==> src/rtl/fifo_pkg.sv <==
// fifo_pkg -- shared definitions for the fifo_thresh slice.
//   calc_cw     : occupancy counter width for a given depth ($clog2(DEPTH)+1,
//                 so the counter can hold the value DEPTH itself).
//   err_flags_t : the sticky error-flag pair {overflow, underflow}.
package fifo_pkg;

    function automatic int calc_cw(input int depth);
        return $clog2(depth) + 1;
    endfunction

    typedef struct packed {
        logic overflow;
        logic underflow;
    } err_flags_t;

endpackage

==> src/rtl/fifo_ptr.sv <==
// fifo_ptr -- modulo-DEPTH pointer with increment enable.
// DEPTH is a power of two, so natural binary rollover is the modulo wrap.
// Ports:
//   clk   : clock, rising edge
//   rst   : asynchronous active-high reset, clears the pointer to 0
//   i_inc : advance the pointer by one this cycle
//   o_ptr : current pointer value
module fifo_ptr #(
    parameter int DEPTH = 64
) (
    input  logic                     clk,
    input  logic                     rst,
    input  logic                     i_inc,
    output logic [$clog2(DEPTH)-1:0] o_ptr
);

    localparam int AW = $clog2(DEPTH);

    logic [AW-1:0] r_ptr;

    always_ff @(posedge clk or posedge rst) begin
        if (rst) begin
            r_ptr <= '0;
        end else if (i_inc) begin
            r_ptr <= r_ptr + AW'(1);
        end
    end

    assign o_ptr = r_ptr;

endmodule

==> src/rtl/fifo_thresh.sv <==
// fifo_thresh -- synchronous show-ahead FIFO with threshold flags, full/empty
// rise pulses and sticky overflow/underflow error flags.
// Optional feature macro: FIFO_HWM_EN adds the hwm (high-water mark) output.
// Ports:
//   clk, rst                    : clock (rising edge), async active-high reset
//   push, datain                : write request and data
//   pop                         : read request
//   dataout                     : head-of-queue data (undefined when empty)
//   count                       : occupancy, CW bits
//   full, empty                 : count == DEPTH / count == 0
//   almost_full, almost_empty   : count >= AF_LEVEL / count <= AE_LEVEL
//   full_posedge, empty_posedge : one-cycle pulses on full/empty rising
//   overflow, underflow         : sticky error flags, cleared by err_clr
//   err_clr                     : synchronous clear of the error flags
//   hwm (FIFO_HWM_EN only)      : peak count since reset
module fifo_thresh
    import fifo_pkg::*;
#(
    parameter int WIDTH    = 8,
    parameter int DEPTH    = 64,
    parameter int AF_LEVEL = DEPTH - 4,
    parameter int AE_LEVEL = 4
) (
    input  logic                   clk,
    input  logic                   rst,
    input  logic                   push,
    input  logic                   pop,
    input  logic [WIDTH-1:0]       datain,
    output logic [WIDTH-1:0]       dataout,
    output logic [calc_cw(DEPTH)-1:0] count,
    output logic                   full,
    output logic                   empty,
    output logic                   almost_full,
    output logic                   almost_empty,
    output logic                   full_posedge,
    output logic                   empty_posedge,
    output logic                   overflow,
    output logic                   underflow,
    input  logic                   err_clr
`ifdef FIFO_HWM_EN
    ,
    output logic [calc_cw(DEPTH)-1:0] hwm
`endif
);

    localparam int CW = calc_cw(DEPTH);
    localparam int AW = $clog2(DEPTH);

    logic [WIDTH-1:0] r_mem [DEPTH];
    logic [CW-1:0]    r_count;
    logic             r_full_d;
    logic             r_empty_d;
    err_flags_t       r_err;

    logic [AW-1:0]    w_wr_ptr;
    logic [AW-1:0]    w_rd_ptr;
    logic             w_push_ok;
    logic             w_pop_ok;
    err_flags_t       w_err_set;

    assign full         = (r_count == CW'(DEPTH));
    assign empty        = (r_count == '0);
    assign almost_full  = (r_count >= CW'(AF_LEVEL));
    assign almost_empty = (r_count <= CW'(AE_LEVEL));
    assign count        = r_count;

    // A pop frees the slot a simultaneous push needs, so push is accepted
    // while full as long as pop is also asserted.
    assign w_push_ok = push && (!full || pop);
    assign w_pop_ok  = pop && !empty;

    // Push+pop on an empty FIFO is a valid streaming request: the push is
    // taken and the pop is simply not acted on, so it does not flag underflow.
    // Overflow is symmetric: push while full is only an error without pop.
    assign w_err_set.overflow  = push && full && !pop;
    assign w_err_set.underflow = pop && empty && !push;

    fifo_ptr #(.DEPTH(DEPTH)) u_wr_ptr (
        .clk   (clk),
        .rst   (rst),
        .i_inc (w_push_ok),
        .o_ptr (w_wr_ptr)
    );

    fifo_ptr #(.DEPTH(DEPTH)) u_rd_ptr (
        .clk   (clk),
        .rst   (rst),
        .i_inc (w_pop_ok),
        .o_ptr (w_rd_ptr)
    );

    // Storage is not reset; stale contents are unreachable once count is 0.
    always_ff @(posedge clk) begin
        if (w_push_ok) begin
            r_mem[w_wr_ptr] <= datain;
        end
    end

    assign dataout = r_mem[w_rd_ptr];

    always_ff @(posedge clk or posedge rst) begin
        if (rst) begin
            r_count <= '0;
        end else begin
            unique case ({w_push_ok, w_pop_ok})
                2'b10:   r_count <= r_count + CW'(1);
                2'b01:   r_count <= r_count - CW'(1);
                default: r_count <= r_count;
            endcase
        end
    end

    // The empty history resets to 1 to match empty during reset, so no
    // spurious empty_posedge appears on reset or its release.
    always_ff @(posedge clk or posedge rst) begin
        if (rst) begin
            r_full_d  <= 1'b0;
            r_empty_d <= 1'b1;
        end else begin
            r_full_d  <= full;
            r_empty_d <= empty;
        end
    end

    assign full_posedge  = full && !r_full_d;
    assign empty_posedge = empty && !r_empty_d;

    // A new error event wins over err_clr in the same cycle.
    always_ff @(posedge clk or posedge rst) begin
        if (rst) begin
            r_err <= '0;
        end else begin
            if (err_clr) begin
                r_err <= '0;
            end
            if (w_err_set.overflow) begin
                r_err.overflow <= 1'b1;
            end
            if (w_err_set.underflow) begin
                r_err.underflow <= 1'b1;
            end
        end
    end

    assign overflow  = r_err.overflow;
    assign underflow = r_err.underflow;

`ifdef FIFO_HWM_EN
    logic [CW-1:0] r_hwm;

    always_ff @(posedge clk or posedge rst) begin
        if (rst) begin
            r_hwm <= '0;
        end else if (r_count > r_hwm) begin
            r_hwm <= r_count;
        end
    end

    assign hwm = r_hwm;
`endif

endmodule

==> config.mk <==
export PLATFORM = ihp-sg13g2
export DESIGN_NAME = fifo_thresh
export DESIGN_NICKNAME = d
export VERILOG_FILES = /design/src/rtl/fifo_pkg.sv /design/src/rtl/fifo_ptr.sv /design/src/rtl/fifo_thresh.sv
export SDC_FILE = /design/constraint.sdc
export NUM_CORES = 1
export LEC_CHECK = 0
export ABC_AREA = 0
export BUFFER_PORTS_ARGS = -buffer_cell sg13g2_buf_4
export CAP_MARGIN = 5
export CELL_PAD_IN_SITES_DETAIL_PLACEMENT = 0
export CELL_PAD_IN_SITES_GLOBAL_PLACEMENT = 2
export CORE_UTILIZATION = 52
export DETAILED_ROUTE_END_ITERATION = 8
export PLACE_DENSITY_LB_ADDON = 0.1
export RECOVER_POWER = 50
export SYNTH_ARGS = -nofsm -noshare
export SYNTH_HDL_FRONTEND = slang
export SYNTH_HIERARCHICAL = 1
export SYNTH_SLANG_ARGS = --single-unit
==> constraint.sdc <==
create_clock -name clk -period 3.1 [get_ports clk]
set_input_delay 0.465 -clock clk [delete_from_list [all_inputs] [get_ports clk]]
set_output_delay 0.465 -clock clk [all_outputs]
set_load 0.05 [all_outputs]
==> metrics.md, run 1 <==
| Metric | Value |
|---|---|
| Clock latency on the worst-skew pair | 340 ps |
| Number of antenna violations at the first check in global routing | 0 |
| Wire length of the first global-routing pass | 130000 um |
| Cell chosen for the clock root | sg13g2_buf_16 |
| Top_reg_cell synth | sg13g2_dfrbpq_1 |
| Capturing point of the worst reg2reg path | r_mem[8][4]$_DFFE_PP_ |
| Boundary pin count | 36 |
| Proportion of total power due to net switching | 22.3% |
| Sequential cell area fraction in the yosys report | 55.0% |
| Worst hold-check path type | flip-flop to flip-flop |
| Average vias per placed instance | 6.26 |
| Die boundary width | 338 um |
| Final worst path period share | 92.5% |
| Worst setup path start | u_rd_ptr/o_ptr[2]$_DFFE_PP0P_ |
| Relative slew slack | 61.6% |
| Number of filler instances in the final layout | 4296 |
| Highest cell delay on the worst timing path | 350 ps |
| DRC violation count after routing | 0 |
| Final-layout worst hold slack | 295 ps |
| H-tree Lvls | 4 |
| Number of instances in the synthesized netlist | 1729 |
| Worst clock skew on the final layout | 8.27 ps |
| Via count | 14600 |
| Arrival time of data at the critical path endpoint | 2400 ps |
| Overall routing resource usage | 10.2% |
| Clock power share | 25.0% |
| Syn avg cell area | 27.6 um^2 |
| Yosys cell types | 41 |
| Detailed-routing iteration count for the pre-antenna-repair pass | 4 |
| Number of setup buffers added after CTS | 0 |
| Placeable core area | 90300 um^2 |
| Post-DR wirelength/cell | 37.8 um |
| Flop and latch count out of synthesis | 535 |
| Count of endpoints failing hold in the final timing report | 0 |
| Routability congestion estimate from global placement | 0.479 |
| Power share of the sequential group | 49.4% |
| Capturing instance or port of the critical path | dataout[1] |
| Post-cts sizing count | 0 |
| Power density relative to cell area | 499 nW/um^2 |
| Final total negative setup slack | 0 ps |
| Number of buffers on the longest clock path | 3 |
| Worst-case vdd ir drop | 6660 uV |
| Share of layout cells above drive strength 1 | 7.25% |
| Number of buffers inserted during clock tree synthesis | 84 |
| Combined flip-flop and latch cell area | 26200 um^2 |
| Netlist Area Pre-Place | 47700 um^2 |
| Max stage delay cell, worst path | sg13g2_mux4_1 |
| Detailed router's first-iteration violation count | 818 |
| Net count, final | 2331 |
| R2R setup slack | 690 ps |
| Leak Pwr | 2660 nW |
| Status | complete, but fails checks |
| Routed wire length | 88100 um |
| Portion of total power attributed to combinational logic | 25.6% |
| Number of tap instances | 0 |
| Net switching power | 6.00 mW |
| RSZ-0062 raised after global routing | no |
| Total half-perimeter wirelength after legalization and detailed placement | 65100 um |
| Leading cell type in the layout, fill and taps excluded | sg13g2_dfrbpq_1 |
| Largest net degree at the start of global routing | 17 |
| Worst Reg2Reg Path Length in Cells | 6 |
| Number of buffer cells added on primary ports | 35 |
| Standard-cell row count | 79 |
| Sink Count | 535 |
| Pins over their fanout limit | 1 |
| Vias in the first global route | 16100 |
| CTS tree | done |
| Remaining antenna violation count | 0 |
| Effective utilization at floorplan | 52.8% |
| Critical path data required time | 2630 ps |
| Time the worst path needs with I/O delays and setup | 2870 ps |
| Most frequent cell on the critical path | sg13g2_buf_1 |
| Type of the setup path with the least slack | flip-flop to primary output |
| Count of inserted antenna diode cells | 0 |
| Fmax | 0.349 GHz |
| CP Max Fanout | 6 |
| Final setup violating endpoints | 0 |
| Area enclosed by the die boundary | 114000 um^2 |
| Leading cell types in the layout, fill and taps excluded | 535 x sg13g2_dfrbpq_1, 525 x sg13g2_mux2_1, 512 x sg13g2_tiehi, 154 x sg13g2_buf_1, 137 x sg13g2_mux4_1 |
| Max Cap Violations | 0 |
| Layout area overhead | 12.8% |
| Critical Path Start Type | flip-flop |
| Internal power | 20.8 mW |
| Hold path startpoint | underflow$_DFFE_PP0P_ |
| Start of the worst register-to-register path | count[5]$_DFFE_PP0P_ |
| Die height | 338 um |
| Cells along the critical path | buf_1, buf_1, buf_1, mux4_1, mux4_1, o21ai_1, o21ai_1, buf_4 |
| Multi-input logic area | 17700 um^2 |
| CTS clock-pin slew for the worst setup and hold paths | 20 ps |
| Warnings from Yosys | 5 |
| Worst Setup End Kind | primary output |
| Pins over their slew limit | 0 |
| Total of hold buffers inserted after clock tree synthesis | 0 |
| Least-Margin Pin Slew | 962 ps |
| Final global-route overflow total | 0 |
| Violated checks | max-fanout violations |
-- kinds of logic after synthesis --
kind of cell	after synthesis	synth area share [%]
muxes	662	30.9
DFF	535	55.0
buffers and inverters	220	7.55
and+or+nand+nor	213	4.30
AOI/OAI and AO/OA	80	1.69
xor gates and xnor gates	18	0.548
other	1	0.0152
-- flip-flops by register name, summed over array words and instances (netlist names) --
signal          count
count               7
overflow            1
r_empty_d           1
r_full_d            1
r_mem             512
u_rd_ptr/o_ptr      6
u_wr_ptr/o_ptr      6
underflow           1
-- cell usage after synthesis, drive strengths merged, types with 4 or more instances --
cell	instances	share of area (%)
xor2	7	0.21
nand4	6	0.14
nand2	58	1.0
buf	197	7.1
nand2b	31	0.64
mux4	137	11
nor2b	19	0.38
a21o	5	0.13
nand3	17	0.32
and2	7	0.13
xnor2	11	0.33
o21ai	41	0.78
or4	4	0.13
a22oi	17	0.39
a221oi	5	0.15
a21oi	12	0.24
inv	15	0.20
nor2	48	0.94
mux2	525	20
nor4	9	0.23
dlygate4sd2	8	0.24
nor3	9	0.22
dfrbpq	535	55
-- power groups by stage --
stage / registers, mW / logic [mW] / clock network [mW]
floorplan: 13.0 / 5.71 / 0
global placement: 13.3 / 6.91 / 0
detailed placement: 13.4 / 6.94 / 0
CTS: 13.3 / 6.98 / 6.76
global route: 13.4 / 7.31 / 7.02
finish: 13.3 / 6.86 / 6.71
-- worst min-delay path by stage --
| stage | slack [ps] | cells past startpoint | to |
|---|---|---|---|
| 6_report | 300 | 2 | underflow$_DFFE_PP0P_ |
| 5_1_grt | 270 | 3 | overflow$_DFFE_PP0P_ |
| 4_1_cts | 290 | 3 | overflow$_DFFE_PP0P_ |
| 3_5_place_dp | 290 | 2 | underflow$_DFFE_PP0P_ |
| 3_3_place_gp | 290 | 2 | underflow$_DFFE_PP0P_ |
| 2_1_floorplan | 260 | 1 | u_rd_ptr/o_ptr[5]$_DFFE_PP0P_ |
-- worst max-delay path, delay by kind of cell, from the launching register on --
family	cells	cell delay, ps
flops	1	280
mux	2	560
compound gates	2	240
buf+inv	4	970
-- metrics by stage --
step           power [mW]  area [um^2]  setup WS, ps  utilization, %  instances
2_1_floorplan        18.8        51400          1020               -       2240
3_3_place_gp         20.2        49700           601            55.0       2232
3_5_place_dp         20.3        49700           593            55.0       2232
4_1_cts              27.0        54100           202            59.9       2330
5_1_grt              27.8        53800          54.6            59.6       2330
6_report             26.8        53800           231            59.6       2330
-- metal layers --
layer	up-vias	routed length [um]	GRT usage, %
Metal1	7510	-	-
Metal2	6916	47000	24.4
Metal3	146	39700	16.8
Metal4	4	1350	0.174
Metal5	-	36	0
-- layout make-up --
cell class	instances	area share, %
Inverter	15	0.179
Clock buffer	97	8.18
Multi-Input combinational cell	973	32.9
Sequential cell	535	48.7
Timing Repair Buffer	197	3.07
Clock inverter	1	0.0101
Tie cell	512	6.91
Power figures use the tool's default switching activity.
==> run 2, diff against run 1 <==
- SYNTH_HIERARCHICAL: 1 -> default
==> run 2 against run 1 <==
  * The run still ends with max-fanout violations unresolved
  * Synthesized cell count grew 3.4%
  * Die area fell by 0.58%
  * Utilization grew 0.51 points
  * Sequential power is essentially flat
  * Cell area is 0.53% higher
  * Combinational power rose by 2%
  * Final cell count rose by 3.3%
  * Global-route usage grew 0.39 points
  * Non-clock buffer count rose by 25
  * Area after synthesis shrank 0.65%
  * Critical path depth grew 2
  * First-iteration DRC count decreased by 14%
==> metrics.md, run 2 <==
| Metric | Value |
|---|---|
| Status | complete, but fails checks (unchanged) |
| Violated checks | max-fanout violations (unchanged) |
| CTS clock-pin slew for the worst setup and hold paths | 20 ps (about the same) |
| Top_reg_cell synth | sg13g2_dfrbpq_1 (unchanged) |
| Final std cell area, no fill | 54100 um^2 (was 53800 um^2) |
| Total half-perimeter wirelength after legalization and detailed placement | 67300 um (was 65100 um) |
| Vias in the first global route | 16400 (was 16100) |
| # placed instances | 2308 (was 2232) |
| Average vias per placed instance | 6.24 (was 6.26) |
| Die boundary width | 337 um (was 338 um) |
| Final global-route overflow total | 0 (unchanged) |
| Most instantiated library cell after synthesis | sg13g2_dfrbpq_1 (unchanged) |
| Syn avg cell area | 26.5 um^2 (was 27.6 um^2) |
| Arrival time of data at the critical path endpoint | 2430 ps (was 2400 ps) |
| Hold depth | 1 (was 2) |
| Area enclosed by the die boundary | 113000 um^2 (was 114000 um^2) |
| Relative slew slack | 67.5% (was 61.6%) |
| Largest register FFs | 512 (unchanged) |
| Die height | 337 um (was 338 um) |
| Cell taking the most area after synthesis | sg13g2_dfrbpq_1 (unchanged) |
| Worst Reg2Reg Path Length in Cells | 8 (was 6) |
| Number of buffers on the longest clock path | 3 (unchanged) |
| Routability congestion estimate from global placement | 0.453 (was 0.479) |
| Cell chosen for the clock root | sg13g2_buf_16 (unchanged) |
| Worst hold-check path type | flip-flop to flip-flop (unchanged) |
| Netlist Area Pre-Place | 47400 um^2 (was 47700 um^2) |
| Share of the synthesized area in the top cell type | 55.3% (was 55.0%) |
| Count of endpoints failing hold in the final timing report | 0 (unchanged) |
| Leading cell type in the layout, fill and taps excluded | sg13g2_dfrbpq_1 (unchanged) |
| Register ranked first by flip-flop count | r_mem (unchanged) |
| Number of buffers inserted during clock tree synthesis | 84 (unchanged) |
| Number of setup buffers added after CTS | 0 (unchanged) |
| Count of inserted antenna diode cells | 0 (unchanged) |
| Sequential cell area fraction in the yosys report | 55.3% (was 55.0%) |
| Yosys cell types | 40 (was 41) |
| RSZ-0062 raised after global routing | no (unchanged) |
| Post-Route Utilization | 60.1% (was 59.6%) |
| Critical Path Start Type | flip-flop (unchanged) |
| Warnings from Yosys | 1 (was 5) |
| Routed wire length | 90700 um (was 88100 um) |
| Largest registers | r_mem x512, count x7 (unchanged) |
| Boundary pin count | 36 (unchanged) |
| Critical path data required time | 2630 ps (about the same) |
| DRC violation count after routing | 0 (unchanged) |
| Most instantiated cells after synthesis | 535 x sg13g2_dfrbpq_1, 533 x sg13g2_mux2_1, 120 x sg13g2_mux4_1, 64 x sg13g2_buf_1, 61 x sg13g2_buf_8 (was 535 x sg13g2_dfrbpq_1, 525 x sg13g2_mux2_1, 137 x sg13g2_mux4_1, 95 x sg13g2_buf_8, 46 x sg13g2_buf_1) |
| Final total negative setup slack | 0 ps (unchanged) |
| Fmax | 0.346 GHz (was 0.349 GHz) |
| Cells along the critical path | buf_8, buf_4, buf_8, buf_1, mux4_1, a22oi_1, a21oi_1, nor4_1, nor2_1, buf_4 (was buf_1, buf_1, buf_1, mux4_1, mux4_1, o21ai_1, o21ai_1, buf_4) |
| Detailed router's first-iteration violation count | 701 (was 818) |
| Number of tap instances | 0 (unchanged) |
| Remaining antenna violation count | 0 (unchanged) |
| Least-Margin Pin Slew | 815 ps (was 962 ps) |
| Leak Pwr | 2620 nW (was 2660 nW) |
| Power density relative to cell area | 506 nW/um^2 (was 499 nW/um^2) |
| Number of filler instances in the final layout | 4305 (was 4296) |
| Worst Setup End Kind | primary output (unchanged) |
| Standard-cell row count | 79 (unchanged) |
| Post-DR wirelength/cell | 37.7 um (was 37.8 um) |
| Type of the setup path with the least slack | flip-flop to primary output (unchanged) |
| Layout area overhead | 14.2% (was 12.8%) |
| CP Max Fanout | 8 (was 6) |
| Net count, final | 2407 (was 2331) |
| Final worst path period share | 93.3% (was 92.5%) |
| Worst-case vdd ir drop | 8840 uV (was 6660 uV) |
| Number of buffer cells added on primary ports | 35 (unchanged) |
| Detailed-routing iteration count for the pre-antenna-repair pass | 5 (was 4) |
| Worst clock skew on the final layout | 7.31 ps (was 8.27 ps) |
| Cells taking the most area after synthesis | sg13g2_dfrbpq_1 55%, sg13g2_mux2_1 20%, sg13g2_mux4_1 9.7% (was sg13g2_dfrbpq_1 55%, sg13g2_mux2_1 20%, sg13g2_mux4_1 11%) |
| Leading cell types in the layout, fill and taps excluded | 535 x sg13g2_dfrbpq_1, 533 x sg13g2_mux2_1, 512 x sg13g2_tiehi, 185 x sg13g2_buf_1, 120 x sg13g2_mux4_1 (was 535 x sg13g2_dfrbpq_1, 525 x sg13g2_mux2_1, 512 x sg13g2_tiehi, 154 x sg13g2_buf_1, 137 x sg13g2_mux4_1) |
| Highest cell delay on the worst timing path | 380 ps (was 350 ps) |
| Effective utilization at floorplan | 52.6% (was 52.8%) |
| Number of instances in the synthesized netlist | 1787 (was 1729) |
| Placeable core area | 90000 um^2 (was 90300 um^2) |
| CTS tree | done (unchanged) |
| Worst Path Buf+Inv | 5 (was 4) |
| Via count | 15000 (was 14600) |
| Clock latency on the worst-skew pair | 340 ps (about the same) |
| Worst path depth | 10 (was 8) |
| Pins over their slew limit | 0 (unchanged) |
| Max stage delay cell, worst path | sg13g2_dfrbpq_1 (was sg13g2_mux4_1) |
| Delay-heaviest family, CP | buffers and inverters (unchanged) |
| Number of antenna violations at the first check in global routing | 0 (unchanged) |
| Wire length of the first global-routing pass | 133000 um (was 130000 um) |
| Post-cts sizing count | 0 (unchanged) |
| Pins over their fanout limit | 1 (unchanged) |
| Total of hold buffers inserted after clock tree synthesis | 0 (unchanged) |
| Max Cap Violations | 0 (unchanged) |
| Largest net degree at the start of global routing | 17 (unchanged) |
| Share of layout cells above drive strength 1 | 6.65% (was 7.25%) |
| Sink Count | 535 (unchanged) |
| Flop and latch count out of synthesis | 535 (unchanged) |
| Overall routing resource usage | 10.6% (was 10.2%) |
| Time the worst path needs with I/O delays and setup | 2890 ps (was 2870 ps) |
| Area post-placement | 49900 um^2 (was 49700 um^2) |
| Non-Filler Instances | 2406 (was 2330) |
| Final setup violating endpoints | 0 (unchanged) |
| H-tree Lvls | 4 (unchanged) |
-- run 2: cell types whose count changed in the layout (fill, tap and decap cells not counted), moves of 8 or more --
| cell | change |
|---|---|
| sg13g2_a22oi_1 | +16 |
| sg13g2_buf_1 | +31 |
| sg13g2_buf_2 | -9 |
| sg13g2_mux2_1 | +8 |
| sg13g2_mux4_1 | -17 |
| sg13g2_nor2_1 | +24 |
| sg13g2_or2_1 | +10 |
-- run 2: cell families (layout without fill, tap and decap cells) --
kind of cell | count (synthesis) | in the layout | share of synthesized area [%]
and+or+nand+nor | 250 | 250 | 5.00
DFF | 535 | 535 | 55.3
buffers and inverters | 224 | 332 | 6.73
other | 1 | 512 | 0.0153
muxes | 653 | 653 | 30.1
AOI/OAI and AO/OA | 106 | 106 | 2.30
xor gates and xnor gates | 18 | 18 | 0.552
-- run 2: stage by stage --
stage | setup WS, ps | power [mW] | hold slack [ps]
floorplan | 1200 | 19.0 | 266
global placement | 549 | 20.7 | 279
detailed placement | 512 | 20.8 | 287
CTS | 90.8 | 27.5 | 281
global route | 60.2 | 28.3 | 279
finish | 208 | 27.4 | 296
-- run 2: report_power, final --
part | switching [mW] | internal [mW]
clock | 2.18 | 4.54
sequential | 0.916 | 12.7
combinational | 3.16 | 3.84
-- run 2: worst paths after layout --
check                                         startpoint                             to  slack, ps
setup reg to reg                    count[3]$_DFFE_PP0P_         r_mem[56][4]$_DFFE_PP_        560
max in group asynchronous                            rst  u_wr_ptr.o_ptr[0]$_DFFE_PP0P_       1890
setup / recovery           u_rd_ptr.o_ptr[0]$_DFFE_PP0P_                     dataout[5]        210
hold reg to reg            u_wr_ptr.o_ptr[3]$_DFFE_PP0P_  u_wr_ptr.o_ptr[3]$_DFFE_PP0P_        300
hold / removal             u_wr_ptr.o_ptr[3]$_DFFE_PP0P_  u_wr_ptr.o_ptr[3]$_DFFE_PP0P_        300
min in group asynchronous                            rst           count[4]$_DFFE_PP0P_        600
-- run 2: final cells by class --
type	count	area, um^2	area share (%)
timing repair buffer	222	1850	3.41
sequential	535	26200	48.5
inverter	12	67.1	0.124
multi-input combinational	1027	17800	33.0
clock buffer	97	4400	8.13
clock inverter	1	5.44	0.0101
tie	512	3720	6.87
-- run 2: metal layers --
layer   global-route usage (%)  up-vias  wire (um)
Metal1                       -     7709          -
Metal2                    25.2     7130      47700
Metal3                    17.5      176      41300
Metal4                   0.190        8       1580
Metal5                  0.0669        -        155
==> run 3, diff against run 2 <==
==> constraint.sdc (replaced) <==
create_clock -name clk -period 3.1 [get_ports clk]
set_input_delay 0.31 -clock clk [delete_from_list [all_inputs] [get_ports clk]]
set_output_delay 0.31 -clock clk [all_outputs]
set_load 0.05 [all_outputs]
==> run 3 against run 2 <==
  * Largest power group unchanged
  * The run still ends with max-fanout violations unresolved
  * Clock skew rose by 0.97 ps
  * Utilization fell by 0.12 points
  * Critical endpoint is now dataout[3]
  * Non-clock buffer count fell by 10
  * Sequential power barely moved
==> metrics.md, run 3 (synthesis results as in run 2) <==
| Metric | Value |
|---|---|
| Number of buffer cells added on primary ports | 35 (unchanged) |
| PnR Total Power | 27.3 mW (was 27.4 mW) |
| Number of antenna violations at the first check in global routing | 0 (unchanged) |
| Fmax | 0.358 GHz (was 0.346 GHz) |
| Status | complete, but fails checks (unchanged) |
| Leading cell types in the layout, fill and taps excluded | 535 x sg13g2_dfrbpq_1, 533 x sg13g2_mux2_1, 512 x sg13g2_tiehi, 175 x sg13g2_buf_1, 120 x sg13g2_mux4_1 (was 535 x sg13g2_dfrbpq_1, 533 x sg13g2_mux2_1, 512 x sg13g2_tiehi, 185 x sg13g2_buf_1, 120 x sg13g2_mux4_1) |
| Boundary pin count | 36 (unchanged) |
| H-tree Lvls | 4 (unchanged) |
| Power density relative to cell area | 506 nW/um^2 (about the same) |
| Number of tap instances | 0 (unchanged) |
| Standard-cell row count | 79 (unchanged) |
| Least-Margin Pin Slew | 1090 ps (was 815 ps) |
| Die height | 337 um (unchanged) |
| Remaining antenna violation count | 0 (unchanged) |
| Placeable core area | 90000 um^2 (unchanged) |
| Routability congestion estimate from global placement | 0.464 (was 0.453) |
| DRC violation count after routing | 0 (unchanged) |
| Number of buffers on the longest clock path | 3 (unchanged) |
| Relative slew slack | 56.5% (was 67.5%) |
| Multi-input logic area | 17900 um^2 (was 17800 um^2) |
| Leak Pwr | 2630 nW (was 2620 nW) |
| Sink Count | 535 (unchanged) |
| Effective utilization at floorplan | 52.6% (unchanged) |
| RSZ-0062 raised after global routing | no (unchanged) |
| Post-Route Utilization | 60.0% (was 60.1%) |
| Grt Metal4 use | 0.0708% (was 0.190%) |
| Critical Path Start Type | flip-flop (unchanged) |
| Global routing usage on Metal3 | 17.2% (was 17.5%) |
| Hold path startpoint | err_clr (was u_wr_ptr.o_ptr[3]$_DFFE_PP0P_) |
| Worst clock skew on the final layout | 8.28 ps (was 7.31 ps) |
| Max Cap Violations | 0 (unchanged) |
| Number of setup buffers added after CTS | 0 (unchanged) |
| Pins over their fanout limit | 1 (unchanged) |
| Wire length of the first global-routing pass | 132000 um (was 133000 um) |
| Violated checks | max-fanout violations (unchanged) |
| Final setup violating endpoints | 0 (unchanged) |
| Largest net degree at the start of global routing | 17 (unchanged) |
| Worst setup path start | u_rd_ptr.o_ptr[0]$_DFFE_PP0P_ (unchanged) |
| Pins over their slew limit | 0 (unchanged) |
| CTS clock-pin slew for the worst setup and hold paths | 20 ps (about the same) |
| Largest register FFs | 512 (unchanged) |
| Overall routing resource usage | 10.4% (was 10.6%) |
| Detailed-routing iteration count for the pre-antenna-repair pass | 4 (was 5) |
| Final total negative setup slack | 0 ps (unchanged) |
| Number of filler instances in the final layout | 4260 (was 4305) |
| Time the worst path needs with I/O delays and setup | 2790 ps (was 2890 ps) |
| Largest registers | r_mem x512, count x7 (unchanged) |
| Cell chosen for the clock root | sg13g2_buf_16 (unchanged) |
| Arrival time of data at the critical path endpoint | 2480 ps (was 2430 ps) |
| Most used routing layer in global routing | Metal2 (unchanged) |
| Area post-placement | 49800 um^2 (was 49900 um^2) |
| Share of layout cells above drive strength 1 | 6.80% (was 6.65%) |
| Area enclosed by the die boundary | 113000 um^2 (unchanged) |
| Final global-route overflow total | 0 (unchanged) |
| Global Route Metal2 Usage | 24.8% (was 25.2%) |
| Count of inserted antenna diode cells | 0 (unchanged) |
| Total half-perimeter wirelength after legalization and detailed placement | 66100 um (was 67300 um) |
| Post-cts sizing count | 0 (unchanged) |
| Average vias per placed instance | 6.22 (was 6.24) |
| # placed instances | 2298 (was 2308) |
| Critical path data required time | 2790 ps (was 2630 ps) |
| Via count | 14900 (was 15000) |
| Detailed router's first-iteration violation count | 672 (was 701) |
| Register ranked first by flip-flop count | r_mem (unchanged) |
| Number of buffers inserted during clock tree synthesis | 84 (unchanged) |
| Net count, final | 2397 (was 2407) |
| Worst hold-check path type | input pin to flip-flop (was flip-flop to flip-flop) |
| Layout area overhead | 14.0% (was 14.2%) |
| Leading cell type in the layout, fill and taps excluded | sg13g2_dfrbpq_1 (unchanged) |
| Final worst path period share | 90.1% (was 93.3%) |
| Final std cell area, no fill | 54000 um^2 (was 54100 um^2) |
| Total of hold buffers inserted after clock tree synthesis | 0 (unchanged) |
| Post-DR wirelength/cell | 37.2 um (was 37.7 um) |
| Combined flip-flop and latch cell area | 26200 um^2 (unchanged) |
| Die boundary width | 337 um (unchanged) |
| Routed wire length | 89100 um (was 90700 um) |
| Worst Setup End Kind | primary output (unchanged) |
| Clock latency on the worst-skew pair | 340 ps (about the same) |
| Start of the worst register-to-register path | count[1]$_DFFE_PP0P_ (was count[3]$_DFFE_PP0P_) |
| CTS tree | done (unchanged) |
| Type of the setup path with the least slack | flip-flop to primary output (unchanged) |
| Count of endpoints failing hold in the final timing report | 0 (unchanged) |
| Non-Filler Instances | 2396 (was 2406) |
| Worst-case vdd ir drop | 5810 uV (was 8840 uV) |
| Vias in the first global route | 16400 (about the same) |
| CP Max Fanout | 8 (unchanged) |
run 3: cell types whose count changed in the layout (fill, tap and decap cells not counted):
| cell | before | now |
|---|---|---|
| sg13g2_buf_1 | 185 | 175 |
| sg13g2_nor2_1 | 55 | 51 |
| sg13g2_nor2_2 | 12 | 16 |
| sg13g2_buf_2 | 11 | 14 |
| sg13g2_buf_8 | 3 | 0 |
| sg13g2_nand2_1 | 49 | 50 |
| sg13g2_nand2_2 | 5 | 4 |
run 3: report_power, final:
group	switching (mW)	internal [mW]
clock	2.16	4.54
combinational	3.16	3.81
sequential	0.886	12.7
total	6.21	21.1
run 3: path summary, 6_finish.rpt:
kind / to / slack, ps / cells after the start
hold / removal: underflow$_DFFE_PP0P_ / 190 / 3
setup / recovery: dataout[3] / 310 / 9
hold reg to reg: underflow$_DFFE_PP0P_ / 290 / 2
max in group asynchronous: underflow$_DFFE_PP0P_ / 2080 / 4
setup reg to reg: r_mem[24][5]$_DFFE_PP_ / 590 / 6
min in group asynchronous: count[1]$_DFFE_PP0P_ / 430 / 2
run 3: critical path: stages, from the launching register on:
cell and delay (ps):
sg13g2_dfrbpq_1 360, sg13g2_buf_1 360, sg13g2_buf_4 270, sg13g2_mux4_1 180, sg13g2_mux2_1 140, sg13g2_nor2b_1 90, sg13g2_nor4_1 200, sg13g2_o21ai_1 190
sg13g2_o21ai_1 160, sg13g2_buf_4 200
run 3: layout make-up:
type | instances | area share [%]
clock buffer | 97 | 8.15
timing repair buffer | 212 | 3.21
tie | 512 | 6.88
clock inverter | 1 | 0.0101
inverter | 12 | 0.124
sequential | 535 | 48.6
multi-input combinational | 1027 | 33.1
run 3: through the flow:
| step | hold WS (ps) | worst slack [ps] |
|---|---|---|
| final | 185 | 306 |
| after global routing | 140 | 122 |
| after CTS | 127 | 264 |
| after detailed placement | 283 | 691 |
| after global placement | 285 | 695 |
| after floorplan | 266 | 1350 |
run 3: metal layers:
metal	share of wire, %	vias to the layer above	wire (um)
Metal1	-	7681	-
Metal2	53	7089	47300
Metal3	46	143	40700
Metal4	1.2	2	1040
Metal5	0.025	-	22
